File: src/rtl/clock_time_setter.sv
// Front-panel time-setting controller for the 24-hour clock.
// Three active-low pushbuttons are synchronized and debounced, then drive a
// small edit FSM (hours, then minutes) that finishes with a one-cycle
// parallel-load strobe towards the hour/minute/second counters.

// Per-button conditioning: 2-FF synchronizer, stability counter, and a
// one-cycle press pulse on the debounced falling edge.
module clock_time_setter_debounce #(
  parameter int DEBOUNCE_CYCLES = 19
) (
  input  logic clk,
  input  logic rst,
  input  logic btn_n,
  output logic press
);

  localparam int CW = (DEBOUNCE_CYCLES > 0) ? $clog2(DEBOUNCE_CYCLES + 1) : 1;
  localparam logic [CW-1:0] CNT_MAX = CW'(DEBOUNCE_CYCLES);

  logic          sync1_q, sync2_q;
  logic          deb_q, deb_d;
  logic [CW-1:0] cnt_q, cnt_d;
  logic          press_q, press_d;

  // Counter runs only while the synchronized level disagrees with the
  // debounced level; any agreement restarts the stability window.
  always_comb begin
    deb_d = deb_q;
    cnt_d = '0;
    if (sync2_q != deb_q) begin
      if (cnt_q == CNT_MAX) deb_d = ~deb_q;
      else                  cnt_d = cnt_q + CW'(1);
    end
    // Only the press (1 -> 0) edge is an event; releases are silent.
    press_d = deb_q & ~deb_d;
  end

  // Synchronizer, debounce state and press pulse; released state on reset.
  always_ff @(posedge clk or negedge rst) begin
    if (!rst) begin
      sync1_q <= 1'b1;
      sync2_q <= 1'b1;
      deb_q   <= 1'b1;
      cnt_q   <= '0;
      press_q <= 1'b0;
    end else begin
      sync1_q <= btn_n;
      sync2_q <= sync1_q;
      deb_q   <= deb_d;
      cnt_q   <= cnt_d;
      press_q <= press_d;
    end
  end

  assign press = press_q;

endmodule

// Top level: button conditioning plus edit state machine.
module clock_time_setter #(
  parameter int DEBOUNCE_CYCLES = 19,
  parameter int BLINK_CYCLES    = 9
) (
  input  logic       clk,
  input  logic       rst,
  input  logic       btn_mode_n,
  input  logic       btn_inc_n,
  input  logic       btn_dec_n,
  input  logic [5:0] cur_hours,
  input  logic [5:0] cur_minutes,
  output logic       load,
  output logic [5:0] load_hours,
  output logic [5:0] load_minutes,
  output logic [5:0] load_seconds,
  output logic [1:0] edit_field,
  output logic       blink
);

  localparam int NUM_BTN = 3;
  localparam int BW = (BLINK_CYCLES > 0) ? $clog2(BLINK_CYCLES + 1) : 1;
  localparam logic [BW-1:0] BLINK_MAX = BW'(BLINK_CYCLES);

  typedef enum logic [1:0] {
    S_RUN       = 2'd0,
    S_EDIT_HOUR = 2'd1,
    S_EDIT_MIN  = 2'd2,
    S_COMMIT    = 2'd3
  } state_t;

  // Button order in the packed vectors: [0] mode, [1] inc, [2] dec.
  logic [NUM_BTN-1:0] btn_n;
  logic [NUM_BTN-1:0] press;
  logic               ev_mode, ev_inc, ev_dec;

  assign btn_n = {btn_dec_n, btn_inc_n, btn_mode_n};

  genvar g;
  generate
    for (g = 0; g < NUM_BTN; g++) begin : g_btn
      clock_time_setter_debounce #(
        .DEBOUNCE_CYCLES(DEBOUNCE_CYCLES)
      ) u_deb (
        .clk  (clk),
        .rst  (rst),
        .btn_n(btn_n[g]),
        .press(press[g])
      );
    end
  endgenerate

  assign ev_mode = press[0];
  assign ev_inc  = press[1];
  assign ev_dec  = press[2];

  state_t        state_q, state_d;
  logic [5:0]    hours_q, hours_d;
  logic [5:0]    minutes_q, minutes_d;
  logic          load_q, load_d;
  logic [1:0]    field_q, field_d;
  logic          blink_q, blink_d;
  logic [BW-1:0] bcnt_q, bcnt_d;
  logic          adjust;
  logic [5:0]    hr_inc, hr_dec, mn_inc, mn_dec;

  // Wrap-around neighbours of the working values.
  always_comb begin
    hr_inc = (hours_q   == 6'd23) ? 6'd0  : hours_q   + 6'd1;
    hr_dec = (hours_q   == 6'd0)  ? 6'd23 : hours_q   - 6'd1;
    mn_inc = (minutes_q == 6'd59) ? 6'd0  : minutes_q + 6'd1;
    mn_dec = (minutes_q == 6'd0)  ? 6'd59 : minutes_q - 6'd1;
  end

  // Edit FSM next state and working values. Mode takes priority over
  // inc/dec, and inc with dec in the same cycle cancels out.
  always_comb begin
    state_d   = state_q;
    hours_d   = hours_q;
    minutes_d = minutes_q;
    load_d    = 1'b0;
    adjust    = 1'b0;
    case (state_q)
      S_RUN: begin
        if (ev_mode) begin
          state_d   = S_EDIT_HOUR;
          hours_d   = cur_hours;
          minutes_d = cur_minutes;
        end
      end
      S_EDIT_HOUR: begin
        if (ev_mode) begin
          state_d = S_EDIT_MIN;
        end else if (ev_inc ^ ev_dec) begin
          adjust  = 1'b1;
          hours_d = ev_inc ? hr_inc : hr_dec;
        end
      end
      S_EDIT_MIN: begin
        if (ev_mode) begin
          state_d = S_COMMIT;
          load_d  = 1'b1;
        end else if (ev_inc ^ ev_dec) begin
          adjust    = 1'b1;
          minutes_d = ev_inc ? mn_inc : mn_dec;
        end
      end
      S_COMMIT: begin
        // Events landing here are intentionally dropped.
        state_d = S_RUN;
      end
      default: state_d = S_RUN;
    endcase
  end

  // Registered display outputs derived from the next state.
  always_comb begin
    case (state_d)
      S_EDIT_HOUR: field_d = 2'b01;
      S_EDIT_MIN:  field_d = 2'b10;
      default:     field_d = 2'b00;
    endcase
    // Blink restarts dark on any state change or edit so the new digits
    // are visible immediately; it only runs inside the edit states.
    blink_d = blink_q;
    bcnt_d  = bcnt_q;
    if ((state_d != state_q) || adjust ||
        !((state_d == S_EDIT_HOUR) || (state_d == S_EDIT_MIN))) begin
      blink_d = 1'b0;
      bcnt_d  = '0;
    end else if (bcnt_q == BLINK_MAX) begin
      blink_d = ~blink_q;
      bcnt_d  = '0;
    end else begin
      bcnt_d = bcnt_q + BW'(1);
    end
  end

  // FSM state, working registers and registered outputs.
  always_ff @(posedge clk or negedge rst) begin
    if (!rst) begin
      state_q   <= S_RUN;
      hours_q   <= 6'd0;
      minutes_q <= 6'd0;
      load_q    <= 1'b0;
      field_q   <= 2'b00;
      blink_q   <= 1'b0;
      bcnt_q    <= '0;
    end else begin
      state_q   <= state_d;
      hours_q   <= hours_d;
      minutes_q <= minutes_d;
      load_q    <= load_d;
      field_q   <= field_d;
      blink_q   <= blink_d;
      bcnt_q    <= bcnt_d;
    end
  end

  assign load         = load_q;
  assign load_hours   = hours_q;
  assign load_minutes = minutes_q;
  assign load_seconds = 6'd0;
  assign edit_field   = field_q;
  assign blink        = blink_q;

endmodule

File: config.mk
export PLATFORM = ihp-sg13g2
export DESIGN_NAME = clock_time_setter
export DESIGN_NICKNAME = d
export VERILOG_FILES = /design/src/rtl/clock_time_setter.sv
export SDC_FILE = /design/constraint.sdc
export NUM_CORES = 1
export LEC_CHECK = 0
export BUFFER_PORTS_ARGS = -buffer_cell sg13g2_buf_1
export CORE_MARGIN = 30
export CORE_UTILIZATION = 52
export DETAILED_ROUTE_END_ITERATION = 6
export GPL_TIMING_DRIVEN = 1
export PLACE_DENSITY = 0.78
export RECOVER_POWER = 100
export SYNTH_ARGS = -nofsm -noshare
export SYNTH_HDL_FRONTEND = slang
export SYNTH_SLANG_ARGS = --single-unit
File: constraint.sdc
create_clock -name clk -period 0.97 [get_ports clk]
set_input_delay 0.0485 -clock clk [delete_from_list [all_inputs] [get_ports clk]]
set_output_delay 0.0485 -clock clk [all_outputs]
set_load 0.05 [all_outputs]
==> flow_summary.yaml <==
yosys:
  synth_top_area_share_pct: 51.3
  ys_seq_elements: 49
  seq_area_frac_synth_pct: 51.3
  ys_types: 32
  yosys-top-cells-area: "dfrbpq_1 (51%), o21ai_1 (7.8%), xnor2_1 (3.4%)"
  yosys-top-cells-count: "dfrbpq_1 (49), o21ai_1 (40), nand2_1 (18), nor2_1 (18), inv_1 (16)"
  synth_area_sq_mm: 0.00468
  avgSynthCellArea_sq_um: 16.5
  yosys.cell_count.top_type: "dfrbpq_1"
  dominantRegCellSynth: "dfrbpq_1"
  ys_warn_count: 1
  yosys.area.top_type: "dfrbpq_1"
  syn_inst: 283
sta:
  worstMarginPinSlew_ps: 244
  drv_fanout: 0
  setup_slack_ps: -40.1
  finalMaxSlewViolations: 0
  finalClockSkew_ps: 3.62
  finalSetupViolCount: 4
  clock.fmax_ghz: 0.990
  fin_crit_sh_pct: 104
  relSlewSlack_pct: 90.3
  fin_crit_ps: 1010
  hold_slack_ps: -1.28
  rsz0062_at_grt: "yes"
  finalSetupTns_ps: -93.6
  hold_viol: 1
floorplanning:
  die_h_um: 155
  die_w_um: 155
  num_io_pins: 39
  initial_core_util_pct: 52.3
  rows: 25
  dieArea_sq_mm: 0.0240
  n_tap_cell: 0
  fp.coreArea_sq_mm: 0.00894
layout:
  post_route_cells_drive_above_1_share_pct: 11.3
  fin_area_sq_mm: 0.00541
  num-nets-final: 383
  regArea_sq_mm: 0.00242
  n_fill_cell: 481
  area_delta_synth_final_pct: 15.7
  diodes: 0
  multiInputGateArea_sq_mm: 0.00203
global_route:
  grt.overflow.total: 0
  antenna_found_initial: 0
  grt_max_degree: 9
  grt_pass1_wl_mm: 13.1
  track_usage_pct: 4.80
  grt_pass1_vias: 2184
worst_hold_path:
  min_path_type: "input pin to async pin"
detailed_routing:
  avgViaCountPerCell: 6.03
  drc_errors: 0
  routed_wl_mm: 8.47
  vias: 2237
  drtPass1Iterations: 4
  drt_iter0_markers: 167
  avgRoutedWirePerCell_um: 22.8
  postRouteAntennaNets: 0
setup_path:
  startpoint: "load_hours[2]"
  endpoint: "load_hours[5]"
  critical_path_class: "register to register"
  r2r_start: "load_hours[2]"
  worstSetupEndpointType: "register"
  critPathArrivalTime_ps: 1130
  cp.required_ps: 1090
  cp-start-kind: "register"
  r2r_slack_ps: -40
  path_max_fanout: 5
  reg2reg_depth: 5
  r2r-end: "load_hours[5]"
clocking:
  cts.clk_slew.worst_paths_ps: 50
  cts_sinks: 49
  cts_tree: "built"
  insertion_delay_ps: 230
  clockBufferDepth: 2
  cts-buffers-inserted: 9
  h-tree-depth: 3
  cts-root-buf: "buf_4"
pwr:
  p_per_area_mw_per_mm2: 677
  power_leakage_nw: 245
  ir_drop_v: 0.00643
placement:
  portBuffers: 32
  routabilityCongestion: 0.524
  dpl_cell_area_sq_mm: 0.00511
  hpwl_mm: 6.46
run:
  drv_cap: 0
run_status:
  status: "finished with violations"
  violations: "hold timing, setup timing"
flip-flops by register name (all words and copies together), names as in the netlist, 3 cells and up:
signal	count
bcnt_q	4
g_btn.u_deb.cnt_q	15
g_btn.u_deb.deb_q	3
g_btn.u_deb.press	3
g_btn.u_deb.sync1_q	3
g_btn.u_deb.sync2_q	3
load_hours	6
load_minutes	6
cells in the final DEF (no fill, tap or decap), drive strengths merged, types with 4 or more instances in the layout:
cell     n
nor2    19
nand4    5
dfrbpq  49
a21oi   14
nand2b  13
buf     89
a22oi    7
o21ai   40
or2      5
tielo    6
nand2   18
inv     23
nand3   13
xnor2   11
mux2     4
and2     7
nor3    15
nor2b   12
xor2     7
what timing repair did:
item | in CTS | in global routing
setup buffers | 2 | 4
gates resized for setup | 8 | 9
hold buffers | 3 | 0
endpoints found under the hold margin | 3 | 0
setup endpoints to repair | 7 | 16
pin swaps | 6 | 18
layer usage:
layer / share of wire [%] / up-vias / global-route usage (%) / routed length, um
Metal1: - / 1176 / - / -
Metal2: 56 / 984 / 12.5 / 4760
Metal3: 40 / 77 / 7.31 / 3370
Metal4: 4.0 / 0 / 0 / 340
Metal5: 0 / - / 0 / 0
where the power goes:
| part | internal, W | total (W) | switching (W) |
|---|---|---|---|
| Combinational | 0.0000500 | 0.000130 | 0.0000800 |
| Clock | 0.000363 | 0.000810 | 0.000446 |
| Sequential | 0.00270 | 0.00272 | 0.0000216 |
cell families after synthesis:
logic type | synth area share (%)
buf+inv | 6.02
compound gates | 13.6
xor+xnor | 5.59
mux | 1.55
simple gates | 21.8
flops | 51.3
other cells | 0.155
worst max-delay path: stages, from the launching register on:
cell,delay (ps)
dfrbpq_2,210
or4_1,260
nand2b_2,150
mux2_1,130
a22oi_1,80
o21ai_1,60
layout make-up:
class	instances	share of cell area (%)
clock buffers	9	2.41
flip-flops and latches	49	44.7
tie cells	6	0.805
inverters	16	1.61
clock inverters	7	0.704
repair buffers	83	12.2
multi-input cells	201	37.5
how the worst min path moves through the flow:
stage / start / end / slack (ps) / depth (start not counted)
after CTS: rst / load_hours[4] / 20 / 1
after global routing: rst / load_hours[4] / -20 / 1
after global placement: btn_inc_n / g_btn[1].u_deb.sync1_q / 160 / 2
after floorplan: btn_mode_n / g_btn[0].u_deb.sync1_q / 100 / 1
final: rst / load_hours[4] / -1 / 1
after detailed placement: btn_inc_n / g_btn[1].u_deb.sync1_q / 160 / 2
through the flow:
stage / cells / utilization, % / power (W) / setup WS [ps]
2_1_floorplan: 288 / - / 0.00283 / -20.2
3_3_place_gp: 346 / 57.2 / 0.00288 / 5.30
3_5_place_dp: 346 / 57.2 / 0.00289 / -70.0
4_1_cts: 367 / 60.1 / 0.00369 / -1.30
5_1_grt: 371 / 60.5 / 0.00378 / -129
6_report: 371 / 60.5 / 0.00366 / -40.1
(Power assumes the default switching activity.)
